`src/rtl/avl_arb_pkg.sv`:
```
// Shared types for the Avalon port arbiter: FSM state encoding, requester IDs
// and the timeout-counter width helper.
package avl_arb_pkg;

    typedef enum logic [1:0] {
        IDLE = 2'd0,
        CMD  = 2'd1,
        RESP = 2'd2,
        DONE = 2'd3
    } arb_state_e;

    typedef enum logic {
        PORT_IF = 1'b0,
        PORT_D  = 1'b1
    } port_e;

    // Width of a counter that must reach timeout_cyc; at least one bit so a
    // disabled timeout (0) still yields a legal vector.
    function automatic int unsigned cnt_width(input int unsigned timeout_cyc);
        return (timeout_cyc == 0) ? 1 : $clog2(timeout_cyc + 1);
    endfunction

endpackage

```
`src/rtl/rr_arbiter2.sv`:
```
// Two-way round-robin picker.
//   iCLK, iRST_n  : clock, async active-low reset
//   req[1:0]      : request vector indexed by port_e (bit0 = IF, bit1 = D)
//   update        : commit the current pick as the new last grant
//   gnt_valid_c   : combinational, some request is present
//   gnt_port_c    : combinational, port picked this cycle
module rr_arbiter2
    import avl_arb_pkg::*;
(
    input  logic       iCLK,
    input  logic       iRST_n,
    input  logic [1:0] req,
    input  logic       update,
    output logic       gnt_valid_c,
    output port_e      gnt_port_c
);

    port_e last_grant;

    // On a tie, favour the port that was not served last.
    always_comb begin
        gnt_valid_c = |req;
        gnt_port_c  = PORT_IF;
        if (req == 2'b11) begin
            gnt_port_c = (last_grant == PORT_IF) ? PORT_D : PORT_IF;
        end else if (req[1]) begin
            gnt_port_c = PORT_D;
        end
    end

    // Reset to D so the first tie goes to IF.
    always_ff @(posedge iCLK or negedge iRST_n) begin
        if (!iRST_n) begin
            last_grant <= PORT_D;
        end else if (update && gnt_valid_c) begin
            last_grant <= gnt_port_c;
        end
    end

endmodule

```
`src/rtl/avl_port_arbiter.sv`:
```
// Shares one Avalon-MM master between the CPU instruction-fetch port (IF,
// read-only) and data port (D, read/write). One non-pipelined transaction at
// a time: command held through waitrequest, then readdatavalid wait with an
// optional timeout. Completion is a one-cycle ack with rdata/err to the
// granted port.
//   iCLK, iRST_n                       : clock, async active-low reset
//   if_req/if_addr -> if_ack/if_rdata/if_err
//   d_req/d_we/d_addr/d_wdata/d_be -> d_ack/d_rdata/d_err
//   avl_wait/avl_rData_valid/avl_rData : Avalon slave responses
//   avl_addr/avl_wData/avl_byteenable/avl_read/avl_write/avl_size : master
module avl_port_arbiter
    import avl_arb_pkg::*;
#(
    parameter int unsigned ADDR_W      = 28,
    parameter int unsigned DATA_W      = 32,
    parameter int unsigned TIMEOUT_CYC = 255
) (
    input  logic                  iCLK,
    input  logic                  iRST_n,

    input  logic                  if_req,
    input  logic [ADDR_W-1:0]     if_addr,
    output logic                  if_ack,
    output logic [DATA_W-1:0]     if_rdata,
    output logic                  if_err,

    input  logic                  d_req,
    input  logic                  d_we,
    input  logic [ADDR_W-1:0]     d_addr,
    input  logic [DATA_W-1:0]     d_wdata,
    input  logic [DATA_W/8-1:0]   d_be,
    output logic                  d_ack,
    output logic [DATA_W-1:0]     d_rdata,
    output logic                  d_err,

    input  logic                  avl_wait,
    input  logic                  avl_rData_valid,
    input  logic [DATA_W-1:0]     avl_rData,
    output logic [ADDR_W-1:0]     avl_addr,
    output logic [DATA_W-1:0]     avl_wData,
    output logic [DATA_W/8-1:0]   avl_byteenable,
    output logic                  avl_read,
    output logic                  avl_write,
    output logic                  avl_size
);

    localparam int unsigned BE_W  = DATA_W / 8;
    localparam int unsigned CNT_W = cnt_width(TIMEOUT_CYC);

    arb_state_e          state, state_nxt;
    port_e               grant_port, grant_nxt;
    logic [CNT_W-1:0]    cnt, cnt_nxt;

    logic [ADDR_W-1:0]   addr_nxt;
    logic [DATA_W-1:0]   wdata_nxt;
    logic [BE_W-1:0]     be_nxt;
    logic                read_nxt, write_nxt;
    logic                if_ack_nxt, d_ack_nxt;
    logic                if_err_nxt, d_err_nxt;
    logic [DATA_W-1:0]   if_rdata_nxt, d_rdata_nxt;

    logic                gnt_valid_c;
    port_e               gnt_port_c;
    logic                arb_update_c;
    logic                finish_c, fin_err_c, capture_c;

    // Single-beat transfers only.
    assign avl_size = 1'b1;

    rr_arbiter2 u_rr (
        .iCLK        (iCLK),
        .iRST_n      (iRST_n),
        .req         ({d_req, if_req}),
        .update      (arb_update_c),
        .gnt_valid_c (gnt_valid_c),
        .gnt_port_c  (gnt_port_c)
    );

    // State and all registered outputs.
    always_ff @(posedge iCLK or negedge iRST_n) begin
        if (!iRST_n) begin
            state          <= IDLE;
            grant_port     <= PORT_IF;
            cnt            <= '0;
            avl_addr       <= '0;
            avl_wData      <= '0;
            avl_byteenable <= '0;
            avl_read       <= 1'b0;
            avl_write      <= 1'b0;
            if_ack         <= 1'b0;
            if_err         <= 1'b0;
            if_rdata       <= '0;
            d_ack          <= 1'b0;
            d_err          <= 1'b0;
            d_rdata        <= '0;
        end else begin
            state          <= state_nxt;
            grant_port     <= grant_nxt;
            cnt            <= cnt_nxt;
            avl_addr       <= addr_nxt;
            avl_wData      <= wdata_nxt;
            avl_byteenable <= be_nxt;
            avl_read       <= read_nxt;
            avl_write      <= write_nxt;
            if_ack         <= if_ack_nxt;
            if_err         <= if_err_nxt;
            if_rdata       <= if_rdata_nxt;
            d_ack          <= d_ack_nxt;
            d_err          <= d_err_nxt;
            d_rdata        <= d_rdata_nxt;
        end
    end

    // Next-state and next-output logic.
    always_comb begin
        state_nxt    = state;
        grant_nxt    = grant_port;
        cnt_nxt      = cnt;
        addr_nxt     = avl_addr;
        wdata_nxt    = avl_wData;
        be_nxt       = avl_byteenable;
        read_nxt     = avl_read;
        write_nxt    = avl_write;
        if_ack_nxt   = 1'b0;
        d_ack_nxt    = 1'b0;
        if_err_nxt   = if_err;
        d_err_nxt    = d_err;
        if_rdata_nxt = if_rdata;
        d_rdata_nxt  = d_rdata;
        arb_update_c = 1'b0;
        finish_c     = 1'b0;
        fin_err_c    = 1'b0;
        capture_c    = 1'b0;

        case (state)
            IDLE: begin
                if (gnt_valid_c) begin
                    arb_update_c = 1'b1;
                    grant_nxt    = gnt_port_c;
                    state_nxt    = CMD;
                    if (gnt_port_c == PORT_IF) begin
                        addr_nxt  = if_addr;
                        wdata_nxt = '0;
                        be_nxt    = '1;
                        read_nxt  = 1'b1;
                        write_nxt = 1'b0;
                    end else begin
                        addr_nxt  = d_addr;
                        wdata_nxt = d_wdata;
                        be_nxt    = d_be;
                        read_nxt  = !d_we;
                        write_nxt = d_we;
                    end
                end
            end

            CMD: begin
                if (!avl_wait) begin
                    if (avl_write) begin
                        write_nxt = 1'b0;
                        finish_c  = 1'b1;
                        state_nxt = DONE;
                    end else begin
                        read_nxt  = 1'b0;
                        cnt_nxt   = '0;
                        state_nxt = RESP;
                    end
                end
            end

            RESP: begin
                // Data arriving on the last allowed cycle still wins over timeout.
                if (avl_rData_valid) begin
                    finish_c  = 1'b1;
                    capture_c = 1'b1;
                    state_nxt = DONE;
                end else if ((TIMEOUT_CYC != 0) && (cnt == CNT_W'(TIMEOUT_CYC))) begin
                    finish_c  = 1'b1;
                    fin_err_c = 1'b1;
                    state_nxt = DONE;
                end else if (cnt != '1) begin
                    cnt_nxt = cnt + CNT_W'(1);
                end
            end

            DONE: begin
                state_nxt = IDLE;
            end

            default: begin
                state_nxt = IDLE;
            end
        endcase

        // Ack is loaded on entry to DONE so it is high exactly while in DONE.
        if (finish_c) begin
            if (grant_port == PORT_IF) begin
                if_ack_nxt = 1'b1;
                if_err_nxt = fin_err_c;
                if (capture_c) begin
                    if_rdata_nxt = avl_rData;
                end
            end else begin
                d_ack_nxt = 1'b1;
                d_err_nxt = fin_err_c;
                if (capture_c) begin
                    d_rdata_nxt = avl_rData;
                end
            end
        end
    end

endmodule

```
`config.mk`:
```
export PLATFORM = ihp-sg13g2
export DESIGN_NAME = avl_port_arbiter
export DESIGN_NICKNAME = d
export VERILOG_FILES = /design/src/rtl/avl_arb_pkg.sv /design/src/rtl/rr_arbiter2.sv /design/src/rtl/avl_port_arbiter.sv
export SDC_FILE = /design/constraint.sdc
export NUM_CORES = 1
export LEC_CHECK = 0
export BUFFER_PORTS_ARGS = -buffer_cell sg13g2_buf_2
export CAP_MARGIN = 30
export CORE_ASPECT_RATIO = 0.9
export CORE_MARGIN = 24
export CORE_UTILIZATION = 50
export DETAILED_ROUTE_END_ITERATION = 12
export PLACE_DENSITY = 0.9
export SYNTH_ARGS = -nofsm -noshare
export SYNTH_HDL_FRONTEND = slang
export SYNTH_SLANG_ARGS = --single-unit
```
`constraint.sdc`:
```
create_clock -name iCLK -period 1.4 [get_ports iCLK]
set_input_delay 0.14 -clock iCLK [delete_from_list [all_inputs] [get_ports iCLK]]
set_output_delay 0.14 -clock iCLK [all_outputs]
set_load 0.05 [all_outputs]
```
==> impl_metrics.tcl, run 1 <==
set metrics [dict create \
    clockBufferDepth 3 \
    core_sq_um 21500 \
    outcome "complete, but fails checks" \
    power_switching_w 0.00746 \
    cts.sinks 146 \
    ant_nets 0 \
    dr.pass1.iters 4 \
    routed_via_density 6.41 \
    cts_tree "done" \
    clockPowerShare 0.235 \
    syn_nets 668 \
    timing.fmax_ghz 0.736 \
    die-height_um 190 \
    area_growth_pct 56.1 \
    reg2reg_slack_ns 0.04 \
    ys_types 31 \
    antennaDiodeCount 0 \
    path_delay_family "buffers and inverters" \
    drc_errors 0 \
    p_comb_frac 0.346 \
    antenna_found_initial 0 \
    ys_top_cells_by_count "dfrbpq_1, nand2_1, mux2_1" \
    io_pins 266 \
    tightest_slew_ns 0.296 \
    start_util 0.523 \
    dr_wl_metal4_um 3790 \
    die_x_um 206 \
    track_usage 0.135 \
    rows 36 \
    top_usage_layer "Metal2" \
    ys_top_cells_by_area "dfrbpq_1, mux2_1, nand2_1" \
    post-route-period-util 0.971 \
    layout_min_cycle_time_ns 1.36 \
    gp_congestion 0.619 \
    drv_fanout 1 \
    use_metal2 0.354 \
    crit_slowest_cell "dlygate4sd3_1" \
    drt-initial-drc-count 667 \
    final_max_slew_viol_count 0 \
    grt_max_degree 17 \
    netlist_instances 537 \
    path_clk_slew_ns 0.03 \
    ir_drop_mv 21.8 \
    worstSkewPairLatency_ns 0.37 \
    critical_path.startpoint_type "flip-flop" \
    first_global_vias 6588 \
    place_worst_setup_slack_ns 0.243 \
    cp-end-kind "flip-flop" \
    slowest_delay_ns 0.37 \
    metal3_usage 0.180 \
    drive_above_1_share 0.334 \
    wl_um 40400 \
    syn_area_sq_um 11200 \
    dp_hpwl_um 24100 \
    r2r-start "state[1]$_DFFE_PN0P_" \
    die_area_sq_um 39200 \
    vias 6644 \
    path_max_fanout 6 \
    yosys.area.top_type "dfrbpq_1" \
    violations "fanout limit" \
    tap_cells 0 \
    worst_setup_path_endpoint "avl_addr[10]$_DFFE_PN0P_" \
    critPathArrivalTime_ns 1.60 \
    fin_nets 1156 \
    clockRootBuffer "buf_8" \
    required_ns 1.64 \
    leakage_nw 458 \
    grt_pass1_wl_um 57200 \
    critical_path_class "flip-flop to flip-flop" \
    wl_metal3_um 15600 \
    hold_class "input pin to flip-flop" \
    synth_flop_cell "dfrbpq_1" \
    crit_start "state[1]$_DFFE_PN0P_" \
    r2r-end "avl_addr[10]$_DFFE_PN0P_" \
    power.density_nw_per_um2 1230 \
    postSynthAreaPerCell_sq_um 20.9 \
    seq_area_frac_synth 0.637 \
    path_depth 7 \
    intPower_w 0.0140 \
    port_buffers 264 \
    postLayoutSetupSlackWorst_ns 0.0408 \
    grt_overflow 0 \
    skew_ns 0.0133 \
    final_cells 1037 \
    drv_cap 0 \
    seqPwrFrac 0.419 \
    ys_seq_elements 146 \
    post_drt_wl_per_cell_um 38.9 \
    htreeDepth 5 \
    crit_buf_inv 4 \
    cts_made_buffers 49 \
    yosysMostFrequentCell "dfrbpq_1" \
    synth_top_area_frac 0.637 \
    yosys_warnings 1 \
    drt-metal2-wl_um 21000 \
    finalHoldViolCount 0 \
    path_cells "buf_8, or3_2, buf_4, buf_1, a22oi_1, nand2_1, dlygate4sd3_1" \
    place_inst 848 \
    slew-limit-headroom 0.882 \
    swShare 0.347 \
    setup_viol 0 \
    ff2ff_path_depth 7 \
    grt_use_metal4 0.0255 \
]
## cell type report
type | count | area [sq um]
repair buffers | 472 | 5150
inverters | 50 | 272
multi-input cells | 305 | 3370
tie cells | 1 | 7.26
clock inverters | 14 | 76.2
flip-flops and latches | 146 | 7150
fillers | 640 | 3950
clock buffers | 49 | 1500
## timing repair
action                                 in CTS  in global routing
setup endpoints to repair                   0                  2
setup buffers                               0                  3
gates resized for setup                     0                 10
hold buffers                              123                  0
endpoints found under the hold margin     127                  0
## worst min path at each step
stage | startpoint | end | slack, ns | depth (start not counted)
after floorplan | avl_wait | state[1]$_DFFE_PN0P_ | 0.22 | 1
after global placement | avl_byteenable[2]$_DFFE_PN0P_ | avl_byteenable[2]$_DFFE_PN0P_ | 0.28 | 2
after detailed placement | avl_byteenable[2]$_DFFE_PN0P_ | avl_byteenable[2]$_DFFE_PN0P_ | 0.29 | 2
after CTS | avl_rData[23] | if_rdata[23]$_DFFE_PN0P_ | 0.004 | 2
after global routing | avl_rData[23] | if_rdata[23]$_DFFE_PN0P_ | 0.005 | 2
final | avl_rData[23] | if_rdata[23]$_DFFE_PN0P_ | 0.02 | 2
## registers in the layout, indices dropped and copies added (netlist names)
signal / cells
avl_read: 1
u_rr.last_grant: 1
avl_byteenable: 4
grant_port: 1
if_err: 1
if_rdata: 32
d_err: 1
avl_wData: 32
avl_addr: 28
avl_write: 1
state: 2
d_rdata: 32
cnt: 8
d_ack: 1
if_ack: 1
## per-stage QoR
step           area (sq um)  utilization  TNS [ns]  hold slack [ns]  total power [W]
2_1_floorplan         11200            -         0            0.221           0.0134
3_3_place_gp          13900        0.646         0            0.283           0.0155
3_5_place_dp          13900        0.646         0            0.289           0.0157
4_1_cts               17500        0.813         0          0.00435           0.0210
5_1_grt               17500        0.816   -0.0159          0.00459           0.0221
6_report              17500        0.816         0           0.0217           0.0215
## layout by cell type, fill, tap and decap left out
master / synthesis / routed
and3_1: 2 / 2
nor2b_2: 1 / 1
dfrbpq_1: 146 / 145
nand2b_1: 1 / 1
nor2b_1: 4 / 4
dlygate4sd3_1: 0 / 123
buf_1: 12 / 61
a21o_1: 4 / 4
nand2_1: 68 / 67
buf_8: 7 / 38
or2_1: 1 / 1
nor2_1: 14 / 14
buf_4: 2 / 3
nand2_2: 0 / 1
inv_1: 50 / 64
buf_16: 1 / 16
a221oi_1: 1 / 1
dfrbpq_2: 0 / 1
nand3b_1: 1 / 1
a22oi_1: 41 / 41
nor3_2: 2 / 3
nand2b_2: 1 / 1
nand4_1: 3 / 3
mux2_1: 65 / 65
o21ai_1: 45 / 45
a21oi_1: 7 / 7
or3_2: 0 / 1
tiehi: 1 / 1
nand3_1: 31 / 31
nor4_1: 3 / 3
and2_1: 1 / 1
nor3_1: 7 / 6
and4_2: 0 / 1
buf_2: 13 / 280
## cells by family (layout without fill, tap and decap cells)
family	Yosys count	count (layout)	synth area share
muxes	65	65	0.105
DFF	146	146	0.637
AOI/OAI and AO/OA	98	98	0.0874
and+or+nand+nor	142	142	0.106
buffers and inverters	85	585	0.0638
other	1	1	0.000646
## per-layer routing
metal | share of wire | vias up
Metal2 | 0.52 | 3233
Metal3 | 0.39 | 449
Metal1 | - | 2958
Metal4 | 0.094 | 4
Metal5 | 0.00057 | -
## power groups by stage
stage | clock [W] | sequential (W) | combinational (W)
2_1_floorplan | 0 | 0.0115 | 0.00194
3_3_place_gp | 0 | 0.00883 | 0.00668
3_5_place_dp | 0 | 0.00889 | 0.00682
4_1_cts | 0.00493 | 0.00890 | 0.00715
5_1_grt | 0.00526 | 0.00910 | 0.00779
6_report | 0.00506 | 0.00900 | 0.00744
Note: power is estimated with default switching activity, not from simulation.
==> inputs of run 2 (changes only) <==
CORE_MARGIN = not set   (was 24)
PLACE_DENSITY = not set   (was 0.9)
PLACE_DENSITY_LB_ADDON = 0.15   (was not set)
SETUP_SLACK_MARGIN = 0.2   (was not set)
==> run 2 against run 1 <==
- the flow still finishes with violations (fanout limit)
- first-iteration DRC count shrank 25%
- via count decreased by 8.6%
- global-route usage decreased by 0.94 points
- setup slack improved by 0.21 ns
- die area decreased by 13%
- register-to-register slack improved by 0.21 ns
- non-clock buffer count shrank 6
- count of clock-buffer cells in the layout unchanged
- utilization fell by 1.6 points
- power is 1.8% lower
==> impl_metrics.tcl, run 2 (synthesis gave the netlist of run 1 again) <==
set metrics [dict create \
    wl_metal3_um 12800 \
    violations "fanout limit" \
    first_global_vias 6192 \
    antennaDiodeCount 0 \
    hold_start "d_addr[0]" \
    dr_wl_metal4_um 2130 \
    top_regs "avl_wData x32, d_rdata x32, if_rdata x32" \
    holdPathEnd "avl_addr[0]$_DFFE_PN0P_" \
    tap_cells 0 \
    skew_ns 0.00926 \
    finalHoldViolCount 0 \
    cp-end-kind "flip-flop" \
    clockBufferDepth 3 \
    grt_overflow 0 \
    ff2ff_path_depth 5 \
    whs_ns 0.0130 \
    wl_um 32900 \
    vias 6073 \
    fin_setup_tns_ns 0 \
    fin_util 0.800 \
    path_max_fanout 8 \
    start_util 0.510 \
    area_growth_pct 56.9 \
    critPathArrivalTime_ns 1.39 \
    crit_slowest_cell "dfrbpq_1" \
    cts_made_buffers 49 \
    r2r-start "state[1]$_DFFE_PN0P_" \
    drv_fanout 1 \
    worstSkewPairLatency_ns 0.37 \
    grt_pass1_wl_um 48200 \
    leakage_nw 476 \
    outcome "complete, but fails checks" \
    clockRootBuffer "buf_8" \
    hold_class "input pin to flip-flop" \
    fillers 725 \
    postLayoutSetupSlackWorst_ns 0.252 \
    track_usage 0.125 \
    slew-limit-headroom 0.895 \
    holdPathStages 3 \
    final_common_cell "buf_2" \
    die_area_sq_um 34200 \
    layout_min_cycle_time_ns 1.15 \
    setup_viol 0 \
    post-route-period-util 0.820 \
    path_cells "nand2b_2, nor3_2, buf_8, buf_2, mux2_1" \
    cts_tree "done" \
    htreeDepth 5 \
    post_drt_wl_per_cell_um 31.9 \
    final_max_slew_viol_count 0 \
    tightest_slew_ns 0.264 \
    place_inst 837 \
    drt-metal2-wl_um 17900 \
    ant_nets 0 \
    fin_nets 1150 \
    place_worst_setup_slack_ns 0.222 \
    dp_hpwl_um 21400 \
    reg2reg_slack_ns 0.25 \
    ir_drop_mv 13.1 \
    mostFrequentLayoutCells "buf_2, dfrbpq_1, dlygate4sd3_1, nand2_1, mux2_1" \
    port_buffers 264 \
    routed_via_density 5.89 \
    critical_path_class "flip-flop to flip-flop" \
    core_sq_um 22000 \
    path_delay_family "simple AND/OR/NAND/NOR gates" \
    drive_above_1_share 0.342 \
    required_ns 1.65 \
    antenna_found_initial 0 \
    slowest_delay_ns 0.25 \
    final_cells 1031 \
    drc_errors 0 \
    timing.fmax_ghz 0.871 \
    drv_cap 0 \
    rows 37 \
    rsz0062_at_grt "true" \
    power.density_nw_per_um2 1200 \
    crit_buf_inv 2 \
    grt_max_degree 17 \
    gp_congestion 0.554 \
    die-height_um 177 \
    critical_path.startpoint_type "flip-flop" \
    drt-initial-drc-count 501 \
    io_pins 266 \
    r2r-end "if_rdata[25]$_DFFE_PN0P_" \
    cts.sinks 146 \
    dr.pass1.iters 4 \
    path_clk_slew_ns 0.03 \
    die_x_um 193 \
]
[run 2: changes by cell type in the layout (fill, tap and decap cells not counted), sizes merged]
cell,change
buf,-6
[run 2: per-layer routing]
layer,GRT usage,up-vias,share of wire
Metal4,0.0107,2,0.065
Metal3,0.171,270,0.39
Metal2,0.337,2863,0.55
Metal5,0,-,0.000030
Metal1,-,2938,-
[run 2: per-stage QoR]
step / instance area, sq um / power, W
finish: 17600 / 0.0211
global route: 17600 / 0.0218
CTS: 17500 / 0.0209
detailed placement: 13900 / 0.0158
global placement: 13900 / 0.0156
floorplan: 11200 / 0.0134
[run 2: layout make-up]
cell class | instances | area, sq um | share of cell area
flip-flops and latches | 146 | 7150 | 0.406
repair buffers | 466 | 5230 | 0.297
multi-input cells | 305 | 3380 | 0.192
clock buffers | 49 | 1500 | 0.0854
inverters | 50 | 274 | 0.0155
clock inverters | 14 | 76.2 | 0.00432
tie cells | 1 | 7.26 | 0.000412
[run 2: power by group]
group,internal [W],switching [W]
clock,0.00341,0.00152
combinational,0.00250,0.00474
sequential,0.00818,0.000762
total,0.0141,0.00702
[run 2: worst max-delay path by stage]
stage | to | from | depth (start not counted) | slack [ns]
3_5_place_dp | avl_wData[17]$_DFFE_PN0P_ | state[0]$_DFFE_PN0P_ | 6 | 0.22
5_1_grt | if_rdata[25]$_DFFE_PN0P_ | state[1]$_DFFE_PN0P_ | 5 | 0.17
2_1_floorplan | d_rdata[10]$_DFFE_PN0P_ | state[0]$_DFFE_PN0P_ | 6 | 0.31
6_report | if_rdata[25]$_DFFE_PN0P_ | state[1]$_DFFE_PN0P_ | 5 | 0.25
4_1_cts | d_rdata[24]$_DFFE_PN0P_ | state[1]$_DFFE_PN0P_ | 5 | 0.21
3_3_place_gp | d_rdata[12]$_DFFE_PN0P_ | state[0]$_DFFE_PN0P_ | 5 | 0.25
[run 2: what timing repair did]
| action | in CTS | in global routing |
|---|---|---|
| endpoints found under the setup margin | 3 | 58 |
| hold buffers | 123 | 0 |
| resized for setup | 3 | 9 |
| setup buffers | 0 | 8 |
| pin swaps | 0 | 1 |
| hold endpoints to repair | 129 | 0 |
[run 2: tightest hold or removal path, stage by stage]
cell and delay (ns):
buf_2 0.05, a22oi_1 0.05, nand2_1 0.06
==> inputs of run 3 (changes only) <==
CORE_UTILIZATION = 45   (was 50)
clock period = 1 ns   (was 1.4 ns; I/O delays follow)
==> run 3 against run 2 <==
- the flow finishes with violations (fanout limit, setup timing)
- die area up 9.0%
- sequential cell count unchanged
- critical endpoint is now grant_port$_DFFE_PN0P_
- worst hold slack improved by 0.038 ns
- global-route usage rose by 1.5 points
- non-clock buffer count rose by 139
- first-iteration DRC count rose by 50%
- critical path depth is 3 higher
- count of clock-buffer cells in the layout is the same
- wire length increased by 45%
- maximum frequency grew 7.4%
==> impl_metrics.tcl, run 3 (synthesis gave the netlist of run 1 again) <==
set metrics [dict create \
    outcome "complete, but fails checks" \
    violations "fanout limit, setup timing" \
    timing.fmax_ghz 0.935 \
    dr.pass1.iters 4 \
    seq_area_sq_um 7390 \
    postLayoutSetupSlackWorst_ns -0.0694 \
    drt-metal2-wl_um 26300 \
    cts_made_buffers 49 \
    required_ns 1.24 \
    clockBufferDepth 3 \
    gp_congestion 0.585 \
    track_usage 0.140 \
    final_max_slew_viol_count 0 \
    placed_area_sq_um 14500 \
    dr_wl_metal4_um 4450 \
    path_max_fanout 6 \
    antennaDiodeCount 0 \
    grt_pass1_wl_um 57500 \
    port_buffers 264 \
    rsz0062_at_grt "true" \
    dp_hpwl_um 22400 \
    critPathArrivalTime_ns 1.31 \
    stdcell_area_sq_um 22400 \
    drv_fanout 1 \
    critical_path_class "flip-flop to flip-flop" \
    drive_above_1_share 0.500 \
    place_worst_setup_slack_ns -0.103 \
    fillers 462 \
    final_cells 1170 \
    post-route-period-util 1.07 \
    critical_path.startpoint_type "flip-flop" \
    post_drt_wl_per_cell_um 40.8 \
    drv_cap 0 \
    hold_class "input pin to flip-flop" \
    ir_drop_mv 15.1 \
    drc_errors 0 \
    core_sq_um 24500 \
    place_inst 867 \
    wl_metal3_um 17000 \
    ant_nets 0 \
    leakage_nw 499 \
    first_global_vias 6868 \
    htreeDepth 5 \
    cp-end-kind "flip-flop" \
    vias 7555 \
    start_util 0.459 \
    whs_ns 0.0508 \
    mostFrequentLayoutCells "buf_8, buf_2, dfrbpq_2, dlygate4sd3_1, buf_1" \
    grt_overflow 0 \
    rows 39 \
    fin_nets 1289 \
    die_x_um 202 \
    final_common_cell "buf_8" \
    power.density_nw_per_um2 1680 \
    area_growth_pct 99.6 \
    tightest_slew_ns 0.252 \
    tap_cells 0 \
    slew-limit-headroom 0.900 \
    clockRootBuffer "buf_8" \
    finalHoldViolCount 0 \
    drt-initial-drc-count 754 \
    routed_via_density 6.46 \
    path_clk_slew_ns 0.03 \
    antenna_found_initial 0 \
    layout_min_cycle_time_ns 1.07 \
    wl_um 47700 \
    worstSkewPairLatency_ns 0.39 \
    multi_input_area_sq_um 3560 \
    die-height_um 185 \
    fin_util 0.916 \
    die_area_sq_um 37300 \
    skew_ns 0.0166 \
    cts.sinks 146 \
    io_pins 266 \
    cts_tree "done" \
    top_regs "avl_wData x32, d_rdata x32, if_rdata x32" \
    grt_max_degree 17 \
    setup_viol 61 \
]
-- run 3: final timing paths --
check / from / endpoint / slack, ns / depth (start not counted)
worst max register to register: state[1]$_DFFE_PN0P_ / grant_port$_DFFE_PN0P_ / -0.07 / 8
worst max-delay path: state[1]$_DFFE_PN0P_ / grant_port$_DFFE_PN0P_ / -0.07 / 8
worst min-delay path: d_we / avl_write$_DFFE_PN0P_ / 0.05 / 4
min in group asynchronous: iRST_n / if_rdata[7]$_DFFE_PN0P_ / 0.37 / 2
max in group asynchronous: iRST_n / d_rdata[9]$_DFFE_PN0P_ / 0.24 / 4
worst min register to register: cnt[6]$_DFFE_PN0P_ / cnt[6]$_DFFE_PN0P_ / 0.30 / 2
-- run 3: timing repair --
action | in CTS | in global routing
endpoints found under the setup margin | 277 | 268
pin swaps | 65 | 55
endpoints found under the hold margin | 131 | 0
resized for setup | 434 | 108
setup buffers | 31 | 83
hold buffers | 126 | 0
-- run 3: stage by stage --
step | power, W | TNS (ns)
6_report | 0.0376 | -1.01
5_1_grt | 0.0385 | -6.13
4_1_cts | 0.0347 | 0
3_5_place_dp | 0.0225 | -4.28
3_3_place_gp | 0.0223 | -0.344
2_1_floorplan | 0.0190 | -4.49
-- run 3: report_power, final --
| group | switching (W) | internal [W] | total (W) |
|---|---|---|---|
| sequential | 0.00170 | 0.0119 | 0.0136 |
| combinational | 0.00811 | 0.00865 | 0.0168 |
| clock | 0.00241 | 0.00479 | 0.00720 |
| total | 0.0122 | 0.0253 | 0.0376 |
-- run 3: area by class of cell --
type | instances | area share
clock inverters | 14 | 0.00340
multi-input cells | 305 | 0.159
tie cells | 1 | 0.000324
flip-flops and latches | 146 | 0.330
inverters | 50 | 0.0122
repair buffers | 605 | 0.429
clock buffers | 49 | 0.0671
-- run 3: per-layer routing --
metal,part of all wire,track usage,up-vias
Metal2,0.55,0.401,3834
Metal5,0.000021,0,-
Metal4,0.093,0.0105,2
Metal1,-,-,3212
Metal3,0.36,0.175,507
-- run 3: worst max-delay path, stage by stage, from the launching register on --
cell and delay (ns):
dfrbpq_2 0.22, buf_4 0.10, nor3_2 0.14, buf_1 0.11
buf_1 0.07, buf_1 0.06, buf_1 0.08, buf_2 0.08
o21ai_1 0.09
